## src/rtl/mem_access_unit.sv

```systemverilog
// Data-memory access unit: aligns stores, extends loads, and runs the dmem
// request/response handshake with a bounded wait and pipeline stall.
module mem_access_unit #(
    parameter int unsigned TIMEOUT_CYC = 255
) (
    input  logic        clk,
    input  logic        rst_n,
    input  logic        req_valid,
    input  logic [3:0]  req_store_mask,
    input  logic        req_load,
    input  logic [2:0]  req_funct,
    input  logic [31:0] req_addr,
    input  logic [31:0] req_wdata,
    output logic        stall,
    output logic        dmem_req_valid,
    input  logic        dmem_req_ready,
    output logic [31:0] dmem_addr,
    output logic [3:0]  dmem_we,
    output logic [31:0] dmem_wdata,
    input  logic        dmem_resp_valid,
    input  logic [31:0] dmem_rdata,
    output logic        rsp_valid,
    output logic [31:0] rsp_data,
    output logic        misaligned,
    output logic        timeout
);

    localparam int unsigned CW = $clog2(TIMEOUT_CYC + 1);

    typedef enum logic [1:0] {IDLE, REQ, WAIT, DONE} state_e;

    state_e        state_q, state_d;
    logic [CW-1:0] cnt_q, cnt_d;
    logic [31:0]   addr_q, addr_d;
    logic [3:0]    we_q, we_d;
    logic [31:0]   wdata_q, wdata_d;
    logic [1:0]    off_q, off_d;
    logic [2:0]    funct_q, funct_d;
    logic          is_load_q, is_load_d;
    logic [31:0]   rsp_data_q, rsp_data_d;
    logic          req_valid_q, req_valid_d;
    logic          rsp_valid_q, rsp_valid_d;
    logic          misaligned_q, misaligned_d;
    logic          timeout_q, timeout_d;

    logic          op_store, op_load, op_legal;
    logic [31:0]   rd_shift, rd_ext;

    // Op classification and alignment legality of the incoming request
    always_comb begin
        op_store = (req_store_mask != 4'b0000);
        op_load  = !op_store && req_load;
        op_legal = 1'b0;
        if (op_store) begin
            case (req_store_mask)
                4'b0001: op_legal = 1'b1;
                4'b0011: op_legal = !req_addr[0];
                4'b1111: op_legal = (req_addr[1:0] == 2'b00);
                default: op_legal = 1'b0;
            endcase
        end else if (op_load) begin
            case (req_funct)
                3'd0, 3'd4: op_legal = 1'b1;
                3'd1, 3'd5: op_legal = !req_addr[0];
                default:    op_legal = (req_addr[1:0] == 2'b00);
            endcase
        end
    end

    // Load data extraction; unknown funct3 codes behave as LW
    always_comb begin
        rd_shift = dmem_rdata >> {off_q, 3'b000};
        case (funct_q)
            3'd0:    rd_ext = {{24{rd_shift[7]}}, rd_shift[7:0]};
            3'd4:    rd_ext = {24'h0, rd_shift[7:0]};
            3'd1:    rd_ext = {{16{rd_shift[15]}}, rd_shift[15:0]};
            3'd5:    rd_ext = {16'h0, rd_shift[15:0]};
            default: rd_ext = rd_shift;
        endcase
    end

    always_comb begin
        state_d      = state_q;
        cnt_d        = cnt_q;
        addr_d       = addr_q;
        we_d         = we_q;
        wdata_d      = wdata_q;
        off_d        = off_q;
        funct_d      = funct_q;
        is_load_d    = is_load_q;
        rsp_data_d   = rsp_data_q;
        misaligned_d = 1'b0;
        timeout_d    = timeout_q;
        stall        = 1'b0;

        case (state_q)
            IDLE: begin
                if (req_valid && (op_store || op_load)) begin
                    if (op_legal) begin
                        stall      = 1'b1;
                        state_d    = REQ;
                        cnt_d      = '0;
                        addr_d     = {req_addr[31:2], 2'b00};
                        we_d       = op_store ? 4'(req_store_mask << req_addr[1:0]) : 4'b0000;
                        wdata_d    = req_wdata << {req_addr[1:0], 3'b000};
                        off_d      = req_addr[1:0];
                        funct_d    = req_funct;
                        is_load_d  = op_load;
                        rsp_data_d = '0;
                    end else begin
                        misaligned_d = 1'b1;
                    end
                end
            end
            REQ: begin
                stall = 1'b1;
                cnt_d = CW'(cnt_q + 1'b1);
                if (dmem_req_ready) begin
                    state_d = is_load_q ? WAIT : DONE;
                end else if (cnt_q == CW'(TIMEOUT_CYC - 1)) begin
                    state_d    = DONE;
                    timeout_d  = 1'b1;
                    rsp_data_d = '0;
                end
            end
            WAIT: begin
                stall = 1'b1;
                cnt_d = CW'(cnt_q + 1'b1);
                if (dmem_resp_valid) begin
                    state_d    = DONE;
                    rsp_data_d = rd_ext;
                end else if (cnt_q == CW'(TIMEOUT_CYC - 1)) begin
                    state_d    = DONE;
                    timeout_d  = 1'b1;
                    rsp_data_d = '0;
                end
            end
            DONE: begin
                state_d = IDLE;
            end
            default: state_d = IDLE;
        endcase

        req_valid_d = (state_d == REQ);
        rsp_valid_d = (state_d == DONE);
    end

    always_ff @(posedge clk or negedge rst_n) begin
        if (!rst_n) begin
            state_q      <= IDLE;
            cnt_q        <= '0;
            addr_q       <= '0;
            we_q         <= '0;
            wdata_q      <= '0;
            off_q        <= '0;
            funct_q      <= '0;
            is_load_q    <= 1'b0;
            rsp_data_q   <= '0;
            req_valid_q  <= 1'b0;
            rsp_valid_q  <= 1'b0;
            misaligned_q <= 1'b0;
            timeout_q    <= 1'b0;
        end else begin
            state_q      <= state_d;
            cnt_q        <= cnt_d;
            addr_q       <= addr_d;
            we_q         <= we_d;
            wdata_q      <= wdata_d;
            off_q        <= off_d;
            funct_q      <= funct_d;
            is_load_q    <= is_load_d;
            rsp_data_q   <= rsp_data_d;
            req_valid_q  <= req_valid_d;
            rsp_valid_q  <= rsp_valid_d;
            misaligned_q <= misaligned_d;
            timeout_q    <= timeout_d;
        end
    end

    assign dmem_req_valid = req_valid_q;
    assign dmem_addr      = addr_q;
    assign dmem_we        = we_q;
    assign dmem_wdata     = wdata_q;
    assign rsp_valid      = rsp_valid_q;
    assign rsp_data       = rsp_data_q;
    assign misaligned     = misaligned_q;
    assign timeout        = timeout_q;

endmodule

```

## config.mk

```make
export PLATFORM = asap7
export DESIGN_NAME = mem_access_unit
export DESIGN_NICKNAME = d
export VERILOG_FILES = /design/src/rtl/mem_access_unit.sv
export SDC_FILE = /design/constraint.sdc
export NUM_CORES = 1
export LEC_CHECK = 0
export ABC_AREA = 0
export CAP_MARGIN = 20
export CORE_UTILIZATION = 34
export CORNER = BC
export CTS_BUF_LIST = BUFx8_ASAP7_75t_R
export CTS_CLUSTER_SIZE = 10
export DETAILED_ROUTE_END_ITERATION = 8
export DONT_BUFFER_PORTS = 1
export GPL_ROUTABILITY_DRIVEN = 0
export GPL_TIMING_DRIVEN = 0
export SYNTH_ARGS = -nofsm -noshare
export SYNTH_HDL_FRONTEND = slang
export SYNTH_SLANG_ARGS = --single-unit
```

## constraint.sdc

```tcl
# times in ps, capacitances in fF
create_clock -name clk -period 466 [get_ports clk]
set_input_delay 93.2 -clock clk [delete_from_list [all_inputs] [get_ports clk]]
set_output_delay 93.2 -clock clk [all_outputs]
set_load 2 [all_outputs]
```

# After elaboration in Yosys (flattened, before gate mapping)
# Cells that the tools add are included.
[totals]
wordCells = 88
regBits = 118
out_inout_bits = 105
input_bits = 109
[op_classes]
add_sub_neg = 1
n_reduce_logical = 20
shifts = 3
muxes = 32
n_eq_ne = 19
[ops]
columns = ["operator", "count"]
rows = [
  ["32-bit two-way mux", 5],
  ["32-bit one-hot mux with 4 select lines", 1],
  ["32-bit one-hot mux with 3 select lines", 1],
  ["32-bit by 5-bit << shifter with 32-bit output", 1],
  ["32-bit by 5-bit right shift with 32-bit output", 1],
  ["8-bit two-way mux", 2],
  ["8-bit one-hot mux with 2 select lines", 1],
  ["3-bit equality test, second input constant", 4],
  ["1-bit two-way mux", 11],
  ["2-bit two-way mux", 5],
  ["3-bit AND reduction", 3],
  ["8-bit by 1-bit adder with 8-bit output, second input constant", 1],
  ["8-bit equality test, second input constant", 1],
  ["2-bit inequality test, second input constant", 4],
  ["2-bit one-hot mux with 4 select lines", 1],
  ["2-bit equality test, second input constant", 3],
  ["3-bit by 1-bit equality test with 1-bit output, second input constant", 2],
  ["3-bit logical NOT", 2],
  ["1-bit one-hot mux with 2 select lines", 3],
  ["2-bit OR reduction", 3],
  ["2-bit by 1-bit equality test with 1-bit output, second input constant", 2],
  ["4-bit by 1-bit equality test with 1-bit output, second input constant", 1],
  ["4-bit by 2-bit equality test with 1-bit output, second input constant", 1],
  ["4-bit equality test, second input constant", 1],
  ["other kinds (11)", 15],
]

# Longest topological paths before layout
# Gate-level depths: netlist (run 1).
[depth]
word_depth = 9
depth_mapped = 8
depth_no_buf = 5

# Worst setup path after synthesis (run 1)
# OpenSTA, ideal clock, no wires.
[synth_timing]
kind = "input to output"
start = "input port req_store_mask[0]"
end = "output port stall"
required_time_ps = 372.8
slack_ps = 153.4
n_path_buf = 2
stages = 6
arrival_time_ps = 219.4
path_cell_list = "OR4x1 AO21x1 AO21x1 BUFx3 BUFx2 NAND2x1"
[synth_between]
elab_chain_len = 8
word_cells_on_any_way = 14
cone_classes = "3 x eq/ne; 6 x mux; 5 x reduce/logical"
[synth_rtl]
columns = ["element", "line", "source"]
rows = [
  ["start: declaration", "9", "input logic [3:0] req_store_mask,"],
  ["4-bit nonzero test", "51", "op_store = (req_store_mask != 4'b0000);"],
  ["1-bit logical NOT", "52", "op_load = !op_store && req_load;"],
  ["1-bit logical AND", "52", ""],
  ["1-bit two-way mux", "61", "end else if (op_load) begin"],
  ["1-bit two-way mux", "54", "if (op_store) begin"],
  ["1-bit two-way mux", "99", "if (op_legal) begin"],
  ["1-bit two-way mux *", "98", "if (req_valid && (op_store || op_load)) begin"],
  ["1-bit one-hot mux with 2 select lines *", "96", "case (state_q)"],
  ["end: declaration", "14", "output logic stall,"],
]
# Every way passes the cells marked *; elsewhere a longest branch is shown, timed or not.

# Worst setup path after layout (run 1)
# Same ends and word-level chain as after synthesis.

==> impl_metrics.env, run 1 <==
export IMPL_start_util_pct=34.5
export IMPL_cp_slowest_cell="OR4x1"
export IMPL_grt_max_degree=119
export IMPL_hpwl_um=1920
export IMPL_p_leak_nw=52.6
export IMPL_r2r_cells=8
export IMPL_grt_pass1_wl_um=3680
export IMPL_synth_warnings=1
export IMPL_cts_max_level=4
export IMPL_ys_seq_area_share_pct=46.0
export IMPL_async_reset_ff_share_pct=100
export IMPL_synth_most_common_cell="INVx1"
export IMPL_period_share_pct=70.3
export IMPL_first_iter_violations=184
export IMPL_grt_ovfl_total=0
export IMPL_postCtsHoldBufs=0
export IMPL_io_buffers=0
export IMPL_r2r_setup_slack_ps=232
export IMPL_cp_required_ps=373
export IMPL_synth_cell_types=35
export IMPL_drtPass1Iterations=4
export IMPL_vias=6885
export IMPL_multi_input_area_um2=41.7
export IMPL_syn_to_final_growth_pct=13.3
export IMPL_cts_tree="done"
export IMPL_worstMarginPinSlew_ps=177
export IMPL_fillers=1475
export IMPL_num_antenna_cells=0
export IMPL_postRouteWirelength_um=2430
export IMPL_postRouteAntennaNets=0
export IMPL_maxSlewViolCount=0
export IMPL_cp_max_fo=10
export IMPL_timing_rr_start="off_q[0]$_DFFE_PN0P_"
export IMPL_crit_type="in2out"
export IMPL_drcViolationCount=0
export IMPL_cts_made_buffers=17
export IMPL_yosys_area_top_type_share_pct=46.0
export IMPL_grt_pass1_vias=6570
export IMPL_p_int_mw=1.15
export IMPL_ctsLongestPathBuffers=2
export IMPL_grt_usage_pct=8.28
export IMPL_power_share_clock_pct=19.0
export IMPL_post_cts_setup_buffers=0
export IMPL_clk_pin_slew_ps=11
export IMPL_dieHeight_um=18.9
export IMPL_setup_viol=0
export IMPL_clk_latency_ps=46
export IMPL_path_common_cell="AO21x1"
export IMPL_startpoint_type="input port"
export IMPL_die_area_um2=358
export IMPL_drive_gt1_share_pct=25.9
export IMPL_nNetsFinal=981
export IMPL_powerDensity_nw_per_um2=17000
export IMPL_synth_area_um2=97.3
export IMPL_status="completed"
export IMPL_io_pins=214
export IMPL_sequentialPowerShare_pct=36.8
export IMPL_fin_crit_ps=328
export IMPL_r2r_end="rsp_data[23]$_DFFE_PN0P_"
export IMPL_path_cells="OR4x1, AO21x1, AO21x1, BUFx3, BUFx2, NAND2x1"
export IMPL_post_drt_wl_per_cell_um=2.41
export IMPL_slew_headroom_pct=44.6
export IMPL_synthFlopType="DFFASRHQNx1"
export IMPL_p_comb_share_pct=44.1
export IMPL_skew_ps=2.93
export IMPL_hp_class="in2async"
export IMPL_ys_seq_elements=118
export IMPL_max_stage_delay_ps=35
export IMPL_cts_resized=0
export IMPL_rsz0062_at_grt="no"
export IMPL_ff_latch_area_um2=44.7
export IMPL_fmax_mhz=3050
export IMPL_setup_tns_ps=0
export IMPL_clockRootBuffer="BUFx8"
export IMPL_rows=62
export IMPL_vias_per_cell=6.84
export IMPL_vdd_drop_max_uv=3600
export IMPL_synth_area_leader_cell="DFFASRHQNx1"
export IMPL_end_kind="output port"
export IMPL_synthTopCellsByCount="INVx1, DFFASRHQNx1, AO21x1"
export IMPL_p_total_mw=1.87
export IMPL_synth_area_leaders="DFFASRHQNx1, AO21x1, AND2x2"
export IMPL_cts_sinks=118
export IMPL_die_w_um=18.9
export IMPL_p_sw_share_pct=38.7
export IMPL_hold_viol_final=0
export IMPL_power_switching_mw=0.725
export IMPL_syn_inst=735
export IMPL_core_um2=282
export IMPL_maxCapViolations=0
export IMPL_crit_arrival_ps=235
export IMPL_syn_area_per_cell_um2=0.132
## layout by cell type (no fill, tap or decap), types with 24 or more instances in the layout
cell type and count:
INVx1 150, DFFASRHQNx1 118, TIEHIx1 118, AO21x1 98, AND2x2 76, OA211x2 50, NAND2x1 40, BUFx2 37
AND3x1 27, OAI21x1 24
## cell type report
type                    instances  area share [%]
flip-flops and latches        118            40.6
well taps                     124            3.28
inverters                     150            5.95
clock buffers                  20            3.18
plain buffers                  49            3.77
clock inverters                 9           0.595
multi-input cells             416            37.9
tie cells                     120            4.76
## power by group through the flow
| stage | Combinational [mW] | Clock [mW] | Sequential (mW) |
|---|---|---|---|
| final | 0.827 | 0.357 | 0.690 |
| after global routing | 0.873 | 0.376 | 0.700 |
| after CTS | 0.837 | 0.363 | 0.690 |
| after detailed placement | 0.836 | 0 | 0.697 |
| after global placement | 0.831 | 0 | 0.695 |
| after floorplan | 0.752 | 0 | 0.684 |
## flip-flops by register name (all words and copies together), names as in the netlist
signal / cells
off_q: 2
misaligned: 1
is_load_q: 1
dmem_addr: 30
state_q: 2
rsp_valid: 1
dmem_we: 4
timeout: 1
rsp_data: 32
dmem_req_valid: 1
cnt_q: 8
dmem_wdata: 32
funct_q: 3
## logic make-up (layout without fill, tap and decap cells)
kind of cell	after synthesis	in the layout	synth area share [%]
AND/OR/NAND/NOR	183	183	16.8
buffers and inverters	199	228	11.0
AO/OA/AOI/OAI	230	230	25.6
XOR/XNOR	3	3	0.495
flip-flops	118	118	46.0
other	2	120	0.0899
## through the flow
step           cells  worst slack, ps  utilization [%]  cell area, µm²  hold slack [ps]
4_1_cts         1006              137             39.1             110             34.0
2_1_floorplan    853              153                -             102             35.9
3_5_place_dp     977              138             37.6             106             37.0
6_report        1006              138             39.1             110             35.5
5_1_grt         1006              133             39.1             110             31.6
3_3_place_gp     977              138             37.6             106             37.1
## worst max-delay path, delay by kind of cell
family	cells	cell delay, ps
compound gates	2	38
buf+inv	2	42
simple gates	2	57
## per-layer routing
layer	GRT usage, %	vias up	wire length, µm
M1	-	2542	-
M2	17.2	3725	856
M3	14.9	486	1050
M4	5.66	128	364
M5	3.41	4	149
M6	0	0	8
M7	0	-	0
## worst max-delay path by stage
stage                 startpoint    end  cells past startpoint
2_1_floorplan  req_store_mask[0]  stall                      6
3_3_place_gp   req_store_mask[0]  stall                      6
3_5_place_dp   req_store_mask[0]  stall                      6
4_1_cts        req_store_mask[0]  stall                      6
5_1_grt        req_store_mask[0]  stall                      6
6_report       req_store_mask[0]  stall                      6
(Power assumes the default switching activity.)
==> run 2: changes to the inputs <==
ABC_AREA = 1   (was 0)
clock period = 340 ps   (was 466 ps; I/O delays follow)
==> impl_metrics.env, run 2 <==
export IMPL_status="completed"
export IMPL_vias_per_cell=6.57
export IMPL_cts_made_buffers=17
export IMPL_hold_viol_final=0
export IMPL_synth_area_um2=103
export IMPL_grt_pass1_vias=6775
export IMPL_yosys_area_top_type_share_pct=43.6
export IMPL_num_antenna_cells=0
export IMPL_postRouteAntennaNets=0
export IMPL_cts_tree="done"
export IMPL_syn_to_final_growth_pct=12.8
export IMPL_async_reset_ff_share_pct=100
export IMPL_first_iter_violations=194
export IMPL_period_share_pct=86.0
export IMPL_slew_headroom_pct=33.1
export IMPL_clk_latency_ps=49
export IMPL_hp_class="in2async"
export IMPL_maxCapViolations=0
export IMPL_path_cells="AND3x1, OAI21x1, AOI21x1, NOR2x1, INVx2"
export IMPL_synth_compound_area_share_pct=25.2
export IMPL_clockRootBuffer="BUFx8"
export IMPL_skew_ps=3.10
export IMPL_start_util_pct=34.2
export IMPL_max_stage_delay_ps=55
export IMPL_cts_resized=0
export IMPL_ys_seq_area_share_pct=43.6
export IMPL_dr_wl_m3_um=1090
export IMPL_ctsLongestPathBuffers=2
export IMPL_end_kind="output port"
export IMPL_cp_required_ps=272
export IMPL_r2r_setup_slack_ps=105
export IMPL_postCtsHoldBufs=0
export IMPL_ys_seq_elements=118
export IMPL_postRouteWirelength_um=2520
export IMPL_synth_comb_area_leader="compound AO/OA/AOI/OAI gates"
export IMPL_die_area_um2=375
export IMPL_fmax_mhz=3420
export IMPL_cp_max_fo=7
export IMPL_vias=7076
export IMPL_synth_simple_gate_area_share_pct=20.9
export IMPL_crit_type="reg2out"
export IMPL_syn_area_per_cell_um2=0.128
export IMPL_synth_most_common_cell="INVx1"
export IMPL_drtPass1Iterations=4
export IMPL_critical_path_endpoint="stall"
export IMPL_grt_usage_pct=8.28
export IMPL_wl_m2_um=901
export IMPL_startpoint="state_q[1]$_DFF_PN0_"
export IMPL_r2r_cells=9
export IMPL_p_total_mw=2.77
export IMPL_cts_sinks=118
export IMPL_crit_arrival_ps=224
export IMPL_synthFlopType="DFFASRHQNx1"
export IMPL_yosys_area_share_adder_pct=0
export IMPL_powerDensity_nw_per_um2=24000
export IMPL_nNetsFinal=1045
export IMPL_setup_tns_ps=0
export IMPL_dieHeight_um=19.4
export IMPL_setup_viol=0
export IMPL_utilization_pct=38.6
export IMPL_drive_gt1_share_pct=14.4
export IMPL_timing_rr_start="state_q[1]$_DFF_PN0_"
export IMPL_synth_warnings=1
export IMPL_cp_slowest_cell="DFFASRHQNx1"
export IMPL_vdd_drop_max_uv=4920
export IMPL_grt_ovfl_total=0
export IMPL_synth_area_leader_cell="DFFASRHQNx1"
export IMPL_worstMarginPinSlew_ps=214
export IMPL_synth_cell_types=30
export IMPL_dr_wl_m4_um=335
export IMPL_core_um2=300
export IMPL_final_common_cell="INVx1"
export IMPL_post_drt_wl_per_cell_um=2.34
export IMPL_synth_area_leaders="DFFASRHQNx1, AO21x1, NOR2x1"
export IMPL_io_buffers=0
export IMPL_synth_xor_area_share_pct=0.156
export IMPL_post_cts_setup_buffers=0
export IMPL_fin_crit_ps=292
export IMPL_die_w_um=19.4
export IMPL_clk_pin_slew_ps=12
export IMPL_drcViolationCount=0
export IMPL_cts_max_level=4
export IMPL_hpwl_um=1960
export IMPL_final_cell_mix="INVx1, AO21x1, DFFASRHQNx1, TIEHIx1, NOR2x1"
export IMPL_synthTopCellsByCount="INVx1, AO21x1, DFFASRHQNx1"
export IMPL_io_pins=214
export IMPL_startpoint_type="flip-flop"
export IMPL_maxSlewViolCount=0
export IMPL_grt_pass1_wl_um=3800
export IMPL_grt_max_degree=119
export IMPL_syn_inst=799
export IMPL_p_leak_nw=51.9
export IMPL_rows=64
export IMPL_rsz0062_at_grt="no"
export IMPL_r2r_end="rsp_data[3]$_DFFE_PN0P_"
run 2: cell families after synthesis:
| family | count (synthesis) |
|---|---|
| compound gates | 249 |
| simple gates | 242 |
| buf+inv | 187 |
| flops | 118 |
| other cells | 2 |
| xor+xnor | 1 |
run 2: layout make-up:
type	instances	area (µm²)
Buffer	50	4.10
Tie cell	120	5.25
Clock buffer	17	2.97
Tap cell	128	3.73
Multi-Input combinational cell	492	47.5
Clock inverter	15	1.30
Inverter	137	6.12
Sequential cell	118	44.7
Fill cell	1581	184
run 2: where the power goes:
part | internal, mW | leakage [nW] | switching, mW
combinational | 0.487 | 35.2 | 0.822
clock | 0.252 | 3.55 | 0.246
sequential | 0.804 | 13.1 | 0.164
run 2: metal layers:
metal	up-vias	track usage (%)	part of all wire, %
M1	2671	-	-
M2	3804	17.3	36
M3	460	15.2	43
M4	141	4.93	13
M5	0	3.61	7.5
M6	0	0	0
M7	-	0	0
run 2: worst min-delay path by stage:
stage	from	to	slack (ps)	cells after the start
after floorplan	dmem_wdata[8]$_DFFE_PN0P_	dmem_wdata[8]$_DFFE_PN0P_	38	1
after CTS	rst_n	rsp_data[8]$_DFFE_PN0P_	0.6	0
after global routing	rst_n	rsp_data[8]$_DFFE_PN0P_	2	0
after global placement	dmem_wdata[15]$_DFFE_PN0P_	dmem_wdata[15]$_DFFE_PN0P_	39	1
after detailed placement	dmem_wdata[10]$_DFFE_PN0P_	dmem_wdata[10]$_DFFE_PN0P_	39	1
final	rst_n	rsp_data[8]$_DFFE_PN0P_	10	0
run 2: metrics by stage:
stage	setup slack (ps)	cells	hold slack [ps]	instance area, µm²
5_1_grt	32.9	1077	1.74	116
4_1_cts	39.2	1077	0.599	116
3_5_place_dp	59.6	1045	38.9	111
3_3_place_gp	59.7	1045	39.2	111
6_report	47.6	1077	9.77	116
2_1_floorplan	84.2	917	37.9	108
run 2: critical path, delay by kind of cell, from the launching register on:
family / cells / cell delay [ps]
flops: 1 / 55
simple gates: 2 / 52
compound gates: 2 / 41
buf+inv: 1 / 24
==> run 3: changes to the inputs <==
CORE_UTILIZATION = 35   (was 34)
SKIP_LAST_GASP = 1   (was unset)
==> impl_metrics.env, run 3 (synthesis results as in run 2) <==
export IMPL_timing_rr_start="state_q[1]$_DFF_PN0_"
export IMPL_cts_resized=0
export IMPL_status="completed"
export IMPL_cp_slowest_cell="DFFASRHQNx1"
export IMPL_grt_pass1_vias=6795
export IMPL_die_w_um=19.1
export IMPL_r2r_cells=9
export IMPL_wl_m2_um=903
export IMPL_r2r_setup_slack_ps=104
export IMPL_post_cts_setup_buffers=0
export IMPL_clockRootBuffer="BUFx8"
export IMPL_startpoint_type="flip-flop"
export IMPL_worstMarginPinSlew_ps=164
export IMPL_fillers=1559
export IMPL_crit_type="reg2out"
export IMPL_grt_max_degree=119
export IMPL_maxSlewViolCount=0
export IMPL_r2r_end="rsp_data[4]$_DFFE_PN0P_"
export IMPL_setup_viol=0
export IMPL_postRouteAntennaNets=0
export IMPL_p_int_mw=1.55
export IMPL_clk_latency_ps=48
export IMPL_p_total_mw=2.79
export IMPL_dieHeight_um=19.1
export IMPL_final_common_cell="INVx1"
export IMPL_fmax_mhz=3410
export IMPL_cp_max_fo=7
export IMPL_drtPass1Iterations=4
export IMPL_rsz0062_at_grt="no"
export IMPL_vias=7207
export IMPL_skew_ps=3.25
export IMPL_slew_headroom_pct=48.8
export IMPL_grt_pass1_wl_um=3780
export IMPL_drcViolationCount=0
export IMPL_max_stage_delay_ps=40
export IMPL_hpwl_um=1930
export IMPL_power_share_clock_pct=18.3
export IMPL_path_buf_inv=2
export IMPL_syn_to_final_growth_pct=13.1
export IMPL_maxCapViolations=0
export IMPL_setup_tns_ps=0
export IMPL_start_util_pct=35.3
export IMPL_p_comb_share_pct=47.0
export IMPL_hold_viol_final=0
export IMPL_path_delay_family="simple AND/OR/NAND/NOR gates"
export IMPL_dr_wl_m3_um=1100
export IMPL_grt_ovfl_total=0
export IMPL_period_share_pct=86.4
export IMPL_core_um2=290
export IMPL_vias_per_cell=6.70
export IMPL_cts_made_buffers=17
export IMPL_post_drt_wl_per_cell_um=2.35
export IMPL_drive_gt1_share_pct=14.4
export IMPL_cp_required_ps=272
export IMPL_die_area_um2=365
export IMPL_cts_max_level=4
export IMPL_end_kind="output port"
export IMPL_final_cell_mix="INVx1, AO21x1, DFFASRHQNx1, TIEHIx1, NOR2x1"
export IMPL_clk_pin_slew_ps=12
export IMPL_nNetsFinal=1045
export IMPL_ctsLongestPathBuffers=2
export IMPL_grt_usage_pct=8.40
export IMPL_hp_class="in2async"
export IMPL_cts_sinks=118
export IMPL_powerDensity_nw_per_um2=24000
export IMPL_postRouteWirelength_um=2530
export IMPL_num_antenna_cells=0
export IMPL_power_switching_mw=1.23
export IMPL_worstSetupPathDepth=6
export IMPL_cts_tree="done"
export IMPL_sequentialPowerShare_pct=34.7
export IMPL_path_cells="BUFx3, AND3x1, OAI21x1, AOI21x1, NOR2x1, INVx2"
export IMPL_fin_crit_ps=294
export IMPL_dr_wl_m4_um=327
export IMPL_p_sw_share_pct=44.2
export IMPL_vdd_drop_max_uv=6690
export IMPL_rows=63
export IMPL_postCtsHoldBufs=0
export IMPL_io_pins=214
export IMPL_p_leak_nw=52.0
export IMPL_first_iter_violations=158
export IMPL_crit_arrival_ps=226
export IMPL_io_buffers=0
## run 3: changes by cell type in the layout (fill, tap and decap cells not counted)
cell and delta:
INVx3 -2, INVx4 +2, INVx5 -2, BUFx8 +1, CKINVDCx5p33 +1
## run 3: final cells by class
type,instances,area (µm²),share of cell area (%)
Multi-Input combinational cell,492,47.5,41.0
Sequential cell,118,44.7,38.6
Inverter,137,6.12,5.28
Tie cell,120,5.25,4.53
Buffer,50,4.10,3.53
Tap cell,126,3.67,3.17
Clock buffer,18,3.15,2.72
Clock inverter,14,1.44,1.24
## run 3: how the worst max path moves through the flow
stage	startpoint	endpoint
6_report	state_q[0]$_DFF_PN0_	stall
5_1_grt	state_q[0]$_DFF_PN0_	stall
4_1_cts	state_q[0]$_DFF_PN0_	stall
3_5_place_dp	req_addr[0]	stall
3_3_place_gp	req_addr[0]	stall
2_1_floorplan	req_addr[0]	stall
## run 3: per-stage QoR
stage / utilization [%] / cells / instance area (µm²) / setup WS [ps] / hold WS (ps)
after detailed placement: 38.4 / 1043 / 111 / 61.4 / 39.2
after global routing: 40.0 / 1075 / 116 / 33.0 / 3.14
after global placement: 38.4 / 1043 / 111 / 60.6 / 39.0
after floorplan: - / 917 / 108 / 84.2 / 37.9
after CTS: 40.0 / 1075 / 116 / 41.0 / 1.48
final: 40.0 / 1075 / 116 / 46.4 / 5.16
## run 3: worst register-to-register path: stages, from the launching register on
cell and delay (ps):
DFFASRHQNx1 55, INVx1 17, AND3x1 20, BUFx2 23
INVx2 22, NAND2x1 22, NOR2x2 21, BUFx4f 27
OAI21x1 17, NAND2x1 7
## run 3: power groups by stage
stage	logic, mW	registers (mW)	clock network, mW
2_1_floorplan	1.18	0.957	0
3_3_place_gp	1.31	0.976	0
3_5_place_dp	1.32	0.975	0
4_1_cts	1.32	0.966	0.519
5_1_grt	1.38	0.980	0.535
6_report	1.31	0.966	0.510
## run 3: layer usage
| metal | track usage, % | part of all wire (%) | vias up |
|---|---|---|---|
| M3 | 15.4 | 43 | 457 |
| M1 | - | - | 2671 |
| M5 | 3.91 | 7.8 | 0 |
| M6 | 0 | 0 | 0 |
| M2 | 17.3 | 36 | 3923 |
| M7 | 0 | 0 | - |
| M4 | 5.04 | 13 | 156 |
